--- src/rtl/stage_sequencer_if.sv ---
`default_nettype none
// ============================================================================
//  Module      : stage_sequencer_if
//  Description : Memory / datapath handshake bundle between the stage
//                sequencer (master) and the instruction/data memory plus the
//                IR/PC datapath (slave).
//                  opcode  - IR opcode field, valid from DECODE onward
//                  mem_ack - memory completion, meaningful only while mem_req=1
//                  mem_req - memory access request
//                  ir_load - load IR from the memory bus
//                  pc_inc  - increment PC
//  Revision    : 1.0 - initial release
// ============================================================================
interface stage_sequencer_if #(
    parameter int OPW = 4
);
    logic [OPW-1:0] opcode;
    logic           mem_ack;
    logic           mem_req;
    logic           ir_load;
    logic           pc_inc;

    modport master (
        input  opcode,
        input  mem_ack,
        output mem_req,
        output ir_load,
        output pc_inc
    );

    modport slave (
        output opcode,
        output mem_ack,
        input  mem_req,
        input  ir_load,
        input  pc_inc
    );
endinterface
`default_nettype wire

--- src/rtl/stage_sequencer.sv ---
`default_nettype none
// ============================================================================
//  Module      : stage_sequencer
//  Description : Control FSM stepping the 3-stage processor through
//                FETCH -> DECODE -> EXEC -> INCR, with free-run and
//                single-step operation, HALT detection, memory-wait timeout
//                and a retired-instruction counter.
//  Ports       : clk      - system clock, rising edge
//                clr_n    - synchronous active-low clear
//                run      - level, continuous execution
//                step     - pulse, execute one instruction from IDLE
//                bus      - memory/datapath handshake (master side)
//                f/d/e/i  - one-hot phase strobes
//                busy     - any state other than IDLE, HALT, ERR
//                halted   - HALT state
//                err      - memory timeout state
//                retired  - completed instruction count (wraps)
//  Revision    : 1.0 - initial release
// ============================================================================
module stage_sequencer #(
    parameter int             OPW     = 4,
    parameter logic [OPW-1:0] HALT_OP = OPW'(4'hF),
    parameter int             TMO_W   = 4,
    parameter int             CNT_W   = 16
) (
    input  logic               clk,
    input  logic               clr_n,
    input  logic               run,
    input  logic               step,
    stage_sequencer_if.master  bus,
    output logic               f,
    output logic               d,
    output logic               e,
    output logic               i,
    output logic               busy,
    output logic               halted,
    output logic               err,
    output logic [CNT_W-1:0]   retired
);

    localparam logic [2:0] c_st_idle   = 3'd0;
    localparam logic [2:0] c_st_fetch  = 3'd1;
    localparam logic [2:0] c_st_decode = 3'd2;
    localparam logic [2:0] c_st_exec   = 3'd3;
    localparam logic [2:0] c_st_incr   = 3'd4;
    localparam logic [2:0] c_st_halt   = 3'd5;
    localparam logic [2:0] c_st_err    = 3'd6;

    // A wait cycle seen while the counter already holds this value is the
    // (2**TMO_W-1)-th consecutive cycle without ack, so it trips the timeout.
    localparam logic [TMO_W-1:0] c_tmo_last = TMO_W'((2 ** TMO_W) - 2);

    logic [2:0]       r_state;
    logic [2:0]       w_next;
    logic [TMO_W-1:0] r_tmo;
    logic             r_step_mode;
    logic [CNT_W-1:0] r_retired;
    logic             w_mem_op;
    logic             w_waiting;

    // MSB of the opcode marks a memory-access instruction.
    assign w_mem_op = bus.opcode[OPW-1];

    // ------------------------------------------------------------------
    // State register
    // ------------------------------------------------------------------
    always_ff @(posedge clk) begin
        if (!clr_n) begin
            r_state <= c_st_idle;
        end else begin
            r_state <= w_next;
        end
    end

    // ------------------------------------------------------------------
    // Next-state logic
    // ------------------------------------------------------------------
    always_comb begin
        w_next    = r_state;
        w_waiting = 1'b0;
        case (r_state)
            c_st_idle: begin
                // run and step both lead to FETCH; which one won is
                // remembered in r_step_mode.
                if (run || step) begin
                    w_next = c_st_fetch;
                end
            end
            c_st_fetch: begin
                w_waiting = 1'b1;
                if (bus.mem_ack) begin
                    w_next = c_st_decode;
                end else if (r_tmo == c_tmo_last) begin
                    w_next = c_st_err;
                end
            end
            c_st_decode: begin
                w_next = (bus.opcode == HALT_OP) ? c_st_halt : c_st_exec;
            end
            c_st_exec: begin
                if (!w_mem_op) begin
                    w_next = c_st_incr;
                end else begin
                    w_waiting = 1'b1;
                    if (bus.mem_ack) begin
                        w_next = c_st_incr;
                    end else if (r_tmo == c_tmo_last) begin
                        w_next = c_st_err;
                    end
                end
            end
            c_st_incr: begin
                w_next = (run && !r_step_mode) ? c_st_fetch : c_st_idle;
            end
            c_st_halt: w_next = c_st_halt;
            c_st_err:  w_next = c_st_err;
            default:   w_next = c_st_idle;
        endcase
    end

    // ------------------------------------------------------------------
    // Timeout counter, step-mode flag, retired counter
    // ------------------------------------------------------------------
    always_ff @(posedge clk) begin
        if (!clr_n) begin
            r_tmo       <= '0;
            r_step_mode <= 1'b0;
            r_retired   <= '0;
        end else begin
            // Cleared on every state change, so each wait state starts fresh.
            if ((w_next != r_state) || !w_waiting) begin
                r_tmo <= '0;
            end else begin
                r_tmo <= r_tmo + 1'b1;
            end

            // run has priority over step when leaving IDLE.
            if ((r_state == c_st_idle) && (w_next == c_st_fetch)) begin
                r_step_mode <= ~run;
            end else if ((r_state == c_st_incr) && (w_next == c_st_idle)) begin
                r_step_mode <= 1'b0;
            end

            if (r_state == c_st_incr) begin
                r_retired <= r_retired + 1'b1;
            end
        end
    end

    // ------------------------------------------------------------------
    // Output decode
    // ------------------------------------------------------------------
    always_comb begin
        f           = (r_state == c_st_fetch);
        d           = (r_state == c_st_decode);
        e           = (r_state == c_st_exec);
        i           = (r_state == c_st_incr);
        bus.mem_req = (r_state == c_st_fetch) || ((r_state == c_st_exec) && w_mem_op);
        // IR captures the fetched word in the ack cycle itself.
        bus.ir_load = (r_state == c_st_fetch) && bus.mem_ack;
        bus.pc_inc  = (r_state == c_st_incr);
        busy        = (r_state != c_st_idle) && (r_state != c_st_halt) &&
                      (r_state != c_st_err);
        halted      = (r_state == c_st_halt);
        err         = (r_state == c_st_err);
    end

    assign retired = r_retired;

endmodule
`default_nettype wire

--- src/flat_wrapper.sv ---
// flat-port wrapper written by rule: the top's interface ports become plain ports
module stage_sequencer_flat 
#(
    parameter int             OPW     = 4,
    parameter logic [OPW-1:0] HALT_OP = OPW'(4'hF),
    parameter int             TMO_W   = 4,
    parameter int             CNT_W   = 16
)
  (clk, clr_n, run, step, f, d, e, i, busy, halted, err, retired, bus_opcode, bus_mem_ack, bus_mem_req, bus_ir_load, bus_pc_inc);
  stage_sequencer_if #(.OPW(OPW)) bus_i ();
  input  logic clk;
  input  logic clr_n;
  input  logic run;
  input  logic step;
  output logic f;
  output logic d;
  output logic e;
  output logic i;
  output logic busy;
  output logic halted;
  output logic err;
  output logic [CNT_W-1:0] retired;
  input wire logic [$bits(bus_i.opcode)-1:0] bus_opcode;
  input wire logic [$bits(bus_i.mem_ack)-1:0] bus_mem_ack;
  output wire logic [$bits(bus_i.mem_req)-1:0] bus_mem_req;
  output wire logic [$bits(bus_i.ir_load)-1:0] bus_ir_load;
  output wire logic [$bits(bus_i.pc_inc)-1:0] bus_pc_inc;
  assign bus_i.opcode = bus_opcode;
  assign bus_i.mem_ack = bus_mem_ack;
  assign bus_mem_req = bus_i.mem_req;
  assign bus_ir_load = bus_i.ir_load;
  assign bus_pc_inc = bus_i.pc_inc;
  stage_sequencer #(.OPW(OPW), .HALT_OP(HALT_OP), .TMO_W(TMO_W), .CNT_W(CNT_W)) u_core (.clk(clk), .clr_n(clr_n), .run(run), .step(step), .bus(bus_i), .f(f), .d(d), .e(e), .i(i), .busy(busy), .halted(halted), .err(err), .retired(retired));
endmodule
--- config.mk ---
export PLATFORM = ihp-sg13g2
export DESIGN_NAME = stage_sequencer_flat
export DESIGN_NICKNAME = d
export VERILOG_FILES = /design/src/rtl/stage_sequencer_if.sv /design/src/rtl/stage_sequencer.sv /design/src/flat_wrapper.sv
export SDC_FILE = /design/constraint.sdc
export NUM_CORES = 1
export LEC_CHECK = 0
export BUFFER_PORTS_ARGS = -buffer_cell sg13g2_buf_2
export CAP_MARGIN = 20
export CORE_MARGIN = 18
export CORE_UTILIZATION = 54
export CTS_BUF_LIST = sg13g2_buf_16
export DETAILED_ROUTE_END_ITERATION = 8
export GPL_TIMING_DRIVEN = 0
export PLACE_DENSITY = 0.81
export SETUP_SLACK_MARGIN = 0.15
export SKIP_CTS_REPAIR_TIMING = 1
export SYNTH_ARGS = -nofsm -noshare
export SYNTH_HDL_FRONTEND = slang
export SYNTH_SLANG_ARGS = --single-unit
export TNS_END_PERCENT = 100
--- constraint.sdc ---
create_clock -name clk -period 1.38 [get_ports clk]
set_input_delay 0 -clock clk [delete_from_list [all_inputs] [get_ports clk]]
set_output_delay 0 -clock clk [all_outputs]
set_load 0.01 [all_outputs]
# ---- Word-level counts from Yosys, hierarchy flattened
# Cells that the tools add are included.
# W data, S select, Z words.
dict set report word_totals {
  output_inout_bits 26
  ff_bits 24
  elab_cells 49
  input_bits 9
}
dict set report op_classes {
  reduce_logical 17
  add_sub_neg 2
  eq_ne 12
  muxes 12
  n_bitwise 2
}
# operator count
set op_table {}
lappend op_table {{$pmux W3 S7} 1}
lappend op_table {{$mux W3} 6}
lappend op_table {{$add A16 B1 Y16 const B} 1}
lappend op_table {{$eq A3 B3 Y1 const B} 3}
lappend op_table {{$eq A4 B4 Y1 const B} 2}
lappend op_table {{$logic_and A1 B1 Y1} 7}
lappend op_table {{$eq A3 B1 Y1 const B} 2}
lappend op_table {{$eq A3 B2 Y1 const B} 2}
lappend op_table {{$logic_not A3 Y1} 2}
lappend op_table {{$ne A3 B3 Y1 const B} 2}
lappend op_table {{$add A4 B1 Y4 const B} 1}
lappend op_table {{$mux W1} 4}
lappend op_table {{$logic_or A1 B1 Y1} 3}
lappend op_table {{$ne A3 B3 Y1} 1}
lappend op_table {{$reduce_bool A3 Y1} 1}
lappend op_table {{$logic_not A1 Y1} 2}
lappend op_table {{$not A1 Y1} 2}
lappend op_table {{$pmux W1 S2} 1}
lappend op_table {{$reduce_bool A2 Y1} 1}
lappend op_table {{$reduce_or A2 Y1} 1}

# ---- Logic depth before layout (Yosys ltp)
# Gate-level depths: netlist (run 1).
dict set report logic_depth {
  ltp_word 9
  ltp_mapped 5
  mapped_depth_nobuf 4
}

# ---- Worst setup path before layout (run 1)
# OpenSTA, ideal clock, no wires.
dict set report synth_timing {
  path_kind {flip-flop to flip-flop}
  start {reg u_core.r_retired[0] (netlist: u_core.retired[0])}
  end {reg u_core.r_retired[15] (netlist: u_core.retired[15])}
  stages_incl_launch_ff 5
  path_buffers 0
  synth_period_minus_slack_ps 1152
  setup_time_ps 118
  required_time_ps 1262
  arrival_time_ps 1034
  setup_slack_ps 228
  cell_sequence {dfrbpq_1 -> nand3b_1 -> nor4_2 -> nand4_1 -> mux2_1}
}
dict set report synth_between {
  elab_chain_cells 1
}
# item line
set synth_lines {}
lappend synth_lines {{from (decl)} stage_sequencer.sv:57} ;# logic [CNT_W-1:0] r_retired;
lappend synth_lines {{from (signal assigned)} stage_sequencer.sv:145} ;# r_retired <= r_retired + 1'b1;
lappend synth_lines {{$add A16 B1 Y16} stage_sequencer.sv:145}
# Every way passes these cells.
# A chain may end at the register's enable or synchronous reset.

# ---- Final worst setup path (run 1)
dict set report layout_timing {
  start {reg u_core.r_retired[6] (netlist: u_core.retired[6])}
  end {reg u_core.r_retired[15] (netlist: u_core.retired[15])}
}
# The elaborated chain is that of the path after synthesis.

==> impl_metrics.csv, run 1 <==
group,metric,value,unit
logic_synthesis,yosys-top-cells-count,"nor2_1 (25), dfrbpq_1 (24), and2_1 (12)",
timing,max_freq,859.4,MHz
cells_and_area,num_antenna_cells,0,
power,cellLeakagePower,0.09109,µW
floorplanning,tapCellCount,0,
route,drtPass1Iterations,4,
timing,fin_skew,0.001087,ns
power,p_switching,266.7,µW
cells_and_area,multiInputGateArea,1154,µm²
global_route,grt_max_degree,9,
power,pwr_density_cell,559.0,nW/µm²
logic_synthesis,ys_seq_area_share,48.39,%
logic_synthesis,syn-cell-area,2429,µm²
route,post_drt_wl_per_cell,20.61,µm
power,clockPowerShare,40.4,%
clock_network,cts_tree,"built",
floorplanning,num_rows,17,
clock_network,h-tree-depth,2,
timing,worst_pin_slew,0.2255,ns
placed_design,place_inst,214,
global_route,antenna_found_initial,0,
logic_synthesis,synth_top_cell_by_area,"dfrbpq_1",
cells_and_area,utilization,74.78,%
timing,report.final.slew_viol_count,0,
run,drv_cap,0,
clock_network,clk_pin_slew_worst_paths,0.02,ns
timing,min_period_over_period,84.32,%
floorplanning,core_region_area,4287,µm²
route,route.detailed.drc,0,
timing,drv_fanout,0,
logic_synthesis,synth_flop_cell,"dfrbpq_1",
timing,setup_viol,0,
power,sw_frac_of_total,14.88,%
floorplanning,die_area,10620,µm²
logic_synthesis,synthTopCellsByArea,"dfrbpq_1 (48%), nor2_1 (7.5%), mux2_1 (6.0%)",
timing,setup_tns,0,ns
global_route,gr-total-overflow,0,
route,drtIter0Drc,106,
logic_synthesis,synth.most_common_cell,"nor2_1",
clock_network,root_buffer,"buf_16",
critical_path,cp_common_cell,"nand4_1",
floorplanning,chipHeight,103.1,µm
clock_network,cts.sinks,24,
critical_path,critPathMaxStageDelay,0.24,ns
route,drt_wl_total,4.575,mm
cells_and_area,num-nets-final,233,
timing,min_period,1.164,ns
global_route,grt_first_pass_wirelength,7.516,mm
logic_synthesis,synth_top_area_share,48.39,%
critical_path,cp_max_fo,8,
route,routed-via-count,1200,
run_status,status,"completed",
power,combPwrFrac,6.0,%
logic_synthesis,yosys_warnings,1,
critical_path,cp-start-kind,"flop",
route,vias_per_cell,5.405,
route,ant_nets,0,
global_route,grt.total_usage,6.288,%
critical_path,cp.arrival,1.18,ns
cells_and_area,regArea,1176,µm²
cells_and_area,fillCellCount,181,
clock_network,cts_buffer_depth,2,
logic_synthesis,ys_ff_latch,24,
logic_synthesis,yosysUniqueCellTypes,28,
power,total_power,1792,µW
cells_and_area,drive_above_1_share,19.82,%
critical_path,crit_path_end_kind,"flop",
timing,finalHoldViolations,0,
floorplanning,dieWidth,103.1,µm
clock_network,cts_buffers,5,
floorplanning,initial_core_util,56.67,%
critical_path,crit_required,1.40,ns
cells_and_area,area_delta_synth_final,31.96,%
critical_path,crit_type,"reg2reg",
cells_and_area,stdcell_count,222,
placed_design,gp_congestion,0.5658,
timing,rsz0062_at_grt,"yes",
hold_path,hp-class,"in2reg",
power,p_int,1525,µW
power,vdd.ir_drop.worst,2.850,mV
critical_path,path_cells,"nand4_1 -> nor4_2 -> buf_2 -> nand4_1 -> mux2_1",
timing,relSlewSlack,91.01,%
placed_design,dp_hpwl,3.665,mm
global_route,first_global_vias,1186,
logic_synthesis,syn_avg_cell_area,16.09,µm²
floorplanning,ios,35,
clock_network,insertion_delay,0.13,ns
placed_design,port_buffers,34,
power,sequentialPowerShare,53.6,%
critical_path,cp_slowest_cell,"dfrbpq_1",
logic_synthesis,syn_inst,151,
==> sequential cells by signal, indices dropped and copies added (netlist names) <==
register / flops
u_core.retired: 16
u_core.r_tmo: 4
u_core.r_state: 3
u_core.r_step_mode: 1
==> layout make-up <==
type	count	share of cell area, %
tie	24	5.433
clock buffer	5	7.074
inverter	9	1.528
buffer	6	1.585
timing repair buffer	43	11.71
sequential	24	36.67
multi-input combinational	111	35.99
==> cells in the final DEF, fill, tap and decap left out, types with 2 or more instances in the layout <==
cell      Yosys  final
buf_2         0     35
nor2_1       25     25
dfrbpq_1     24     24
tiehi         1     24
buf_1         5     13
and2_1       12     12
nand3_1      10     10
inv_1         9      9
a21oi_1       8      8
xnor2_1       8      8
mux2_1        8      8
nor3_1        6      5
nand2_1       5      5
o21ai_1       5      5
buf_16        0      5
nand4_1       4      4
nand2b_1      3      3
xor2_1        3      3
nand3b_1      2      2
or2_1         2      2
and4_1        2      2
==> critical path: cells and delay by family, from the launching register on <==
family	cells	cell delay, ns
buffers and inverters	1	0.15
DFF	1	0.24
muxes	1	0.16
and+or+nand+nor	3	0.50
==> through the flow <==
step / setup slack, ns / cell area (µm²) / hold slack [ns]
after floorplan: 0.2282 / 2596 / 0.07071
after detailed placement: 0.08111 / 2948 / 0.2210
after global routing: 0.08914 / 3206 / 0.08703
after CTS: 0.06852 / 3175 / 0.08006
final: 0.2163 / 3206 / 0.08209
after global placement: 0.1113 / 2905 / 0.1971
==> per-layer routing <==
| layer | wire [µm] | vias up | track usage (%) |
|---|---|---|---|
| Metal1 | - | 644 | - |
| Metal2 | 2584 | 506 | 18.08 |
| Metal3 | 1776 | 50 | 8.387 |
| Metal4 | 214 | 0 | 0.04613 |
| Metal5 | 0 | - | 0 |
==> power groups by stage <==
stage | Combinational [µW] | Clock (µW) | Sequential [µW]
finish | 107 | 725 | 960
global route | 119 | 761 | 961
CTS | 106 | 737 | 960
detailed placement | 105 | 0 | 967
global placement | 94.5 | 0 | 967
floorplan | 63.1 | 0 | 966
==> cells by family after synthesis <==
logic type / share of synthesized area (%)
flops: 48.39
mux: 5.975
buf+inv: 4.108
xor+xnor: 6.572
other cells: 0.2987
simple gates: 28.68
compound gates: 5.975
==> final timing paths <==
path,from,end,slack [ns],cells after the start
worst max register to register,u_core.retired[6],u_core.retired[15],0.22,5
worst min-delay path,step,u_core.r_step_mode,0.08,3
worst min register to register,u_core.r_step_mode,u_core.r_step_mode,0.31,2
worst max-delay path,u_core.retired[6],u_core.retired[15],0.22,5
Note: power is estimated with default switching activity, not from simulation.
==> inputs of run 2 (changes only) <==
Clock period 1.38 ns to 1.1 ns, I/O delays scaled along.
==> run 2 against run 1 <==
Compared with the run above: sequential share of layout area down 2.2 points; largest cell class is now multi-input combinational cells; cell area up 7.6%; die area unchanged.
==> impl_metrics.csv, run 2 (same netlist as run 1, synthesis figures left out) <==
group,metric,value,unit
run_status,status,"completed",
floorplanning,dieWidth,103.1,µm
cells_and_area,largest_reg_flops,16,
placed_design,dp_hpwl,3.625,mm
hold_path,hp-class,"in2reg",
floorplanning,num_rows,17,
clock_network,clk_pin_slew_worst_paths,0.02,ns
power,cellLeakagePower,0.07934,µW
clock_network,cts.sinks,24,
critical_path,cp_num_buf_inv,3,
placed_design,port_buffers,34,
power,pwr_density_cell,673.4,nW/µm²
timing,relSlewSlack,91.80,%
floorplanning,chipHeight,103.1,µm
critical_path,r2r_slack,0.005,ns
clock_network,insertion_delay,0.13,ns
route,routed-via-count,1289,
floorplanning,initial_core_util,56.67,%
cells_and_area,mostFrequentLayoutCells,"buf_2 (37), tiehi (24), nor2_1 (22)",
critical_path,critPathMaxStageDelay,0.18,ns
global_route,gr-total-overflow,0,
cells_and_area,stdcell_count,239,
global_route,grt.total_usage,6.563,%
cells_and_area,num-nets-final,247,
timing,worst_pin_slew,0.2057,ns
timing,min_period_over_period,99.52,%
timing,setup_ws,0.005291,ns
cells_and_area,drive_above_1_share,28.45,%
cells_and_area,area_delta_synth_final,41.97,%
timing,setup_viol,0,
timing,finalHoldViolations,0,
critical_path,crit_required,1.12,ns
floorplanning,die_area,10620,µm²
critical_path,cp_max_fo,8,
cells_and_area,num_antenna_cells,0,
route,ant_nets,0,
route,post_drt_wl_per_cell,21.06,µm
timing,rsz0062_at_grt,"yes",
route,route.detailed.drc,0,
timing,drv_fanout,0,
placed_design,place_inst,214,
timing,report.final.slew_viol_count,0,
clock_network,cts_buffers,5,
placed_design,gp_congestion,0.5003,
clock_network,cts_buffer_depth,2,
cells_and_area,layout_commonest_cell,"buf_2",
route,vias_per_cell,5.393,
timing,min_period,1.095,ns
global_route,grt_first_pass_wirelength,7.538,mm
power,total_power,2323,µW
global_route,grt_max_degree,9,
route,drt_wl_total,5.033,mm
floorplanning,ios,35,
critical_path,cp_slowest_cell,"dfrbpq_2",
power,vdd.ir_drop.worst,8.208,mV
run,drv_cap,0,
placed_design,dp_slack,-0.1290,ns
global_route,first_global_vias,1160,
critical_path,crit_path_end_kind,"flop",
floorplanning,core_region_area,4287,µm²
timing,max_freq,913.5,MHz
critical_path,cp_top_family,"simple AND/OR/NAND/NOR gates",
critical_path,cp.arrival,1.11,ns
global_route,antenna_found_initial,0,
clock_network,cts_tree,"built",
route,drtIter0Drc,158,
clock_network,h-tree-depth,2,
timing,fin_skew,0.0008363,ns
critical_path,path_cells,"buf_8 -> nand2b_2 -> nor4_2 -> buf_4 -> buf_1 -> nand2_2 -> mux2_1",
critical_path,crit_type,"reg2reg",
route,drtPass1Iterations,4,
clock_network,root_buffer,"buf_16",
floorplanning,tapCellCount,0,
cells_and_area,fillCellCount,167,
critical_path,cp-start-kind,"flop",
==> run 2: cell type report <==
| type | instances | area, µm² | area share [%] |
|---|---|---|---|
| flip-flops and latches | 24 | 1188 | 34.46 |
| tie cells | 24 | 174.2 | 5.050 |
| inverters | 9 | 56.25 | 1.631 |
| clock inverters | 3 | 16.33 | 0.4734 |
| plain buffers | 6 | 59.88 | 1.736 |
| multi-input cells | 111 | 1192 | 34.56 |
| clock buffers | 5 | 226.8 | 6.575 |
| repair buffers | 57 | 535.2 | 15.52 |
==> run 2: metal layers <==
metal / vias up / wire length (µm) / global-route usage (%) / part of all wire (%)
Metal4: 0 / 398 / 0 / 7.9
Metal2: 542 / 2775 / 19.19 / 55
Metal1: 674 / - / - / -
Metal3: 73 / 1859 / 8.557 / 37
Metal5: - / 0 / 0 / 0
==> run 2: through the flow <==
step	setup TNS (ns)	hold slack, ns	cell area (µm²)	util [%]
2_1_floorplan	0	0.07071	2598	-
3_3_place_gp	-0.3373	0.1980	2907	67.80
3_5_place_dp	-0.7997	0.2024	2950	68.81
4_1_cts	-0.9377	0.05820	3193	74.48
5_1_grt	-0.4976	0.06866	3449	80.45
6_report	0	0.06172	3449	80.45
==> run 2: path summary, 6_finish.rpt <==
kind | startpoint | to | cells past startpoint
worst max register to register | u_core.r_state[0] | u_core.retired[10] | 7
worst min-delay path | step | u_core.r_step_mode | 3
worst min register to register | u_core.r_step_mode | u_core.r_step_mode | 2
worst max-delay path | u_core.r_state[0] | u_core.retired[10] | 7
==> run 2: worst min-delay path, cell delays in order <==
cell      delay [ns]
buf_2           0.06
nand2_1         0.03
a221oi_1        0.06
==> run 2: power breakdown <==
| part | internal [µW] | total [µW] | switching, µW |
|---|---|---|---|
| Sequential | 1200 | 1210 | 6.25 |
| Combinational | 81.5 | 173 | 91.5 |
| Clock | 670 | 941 | 271 |
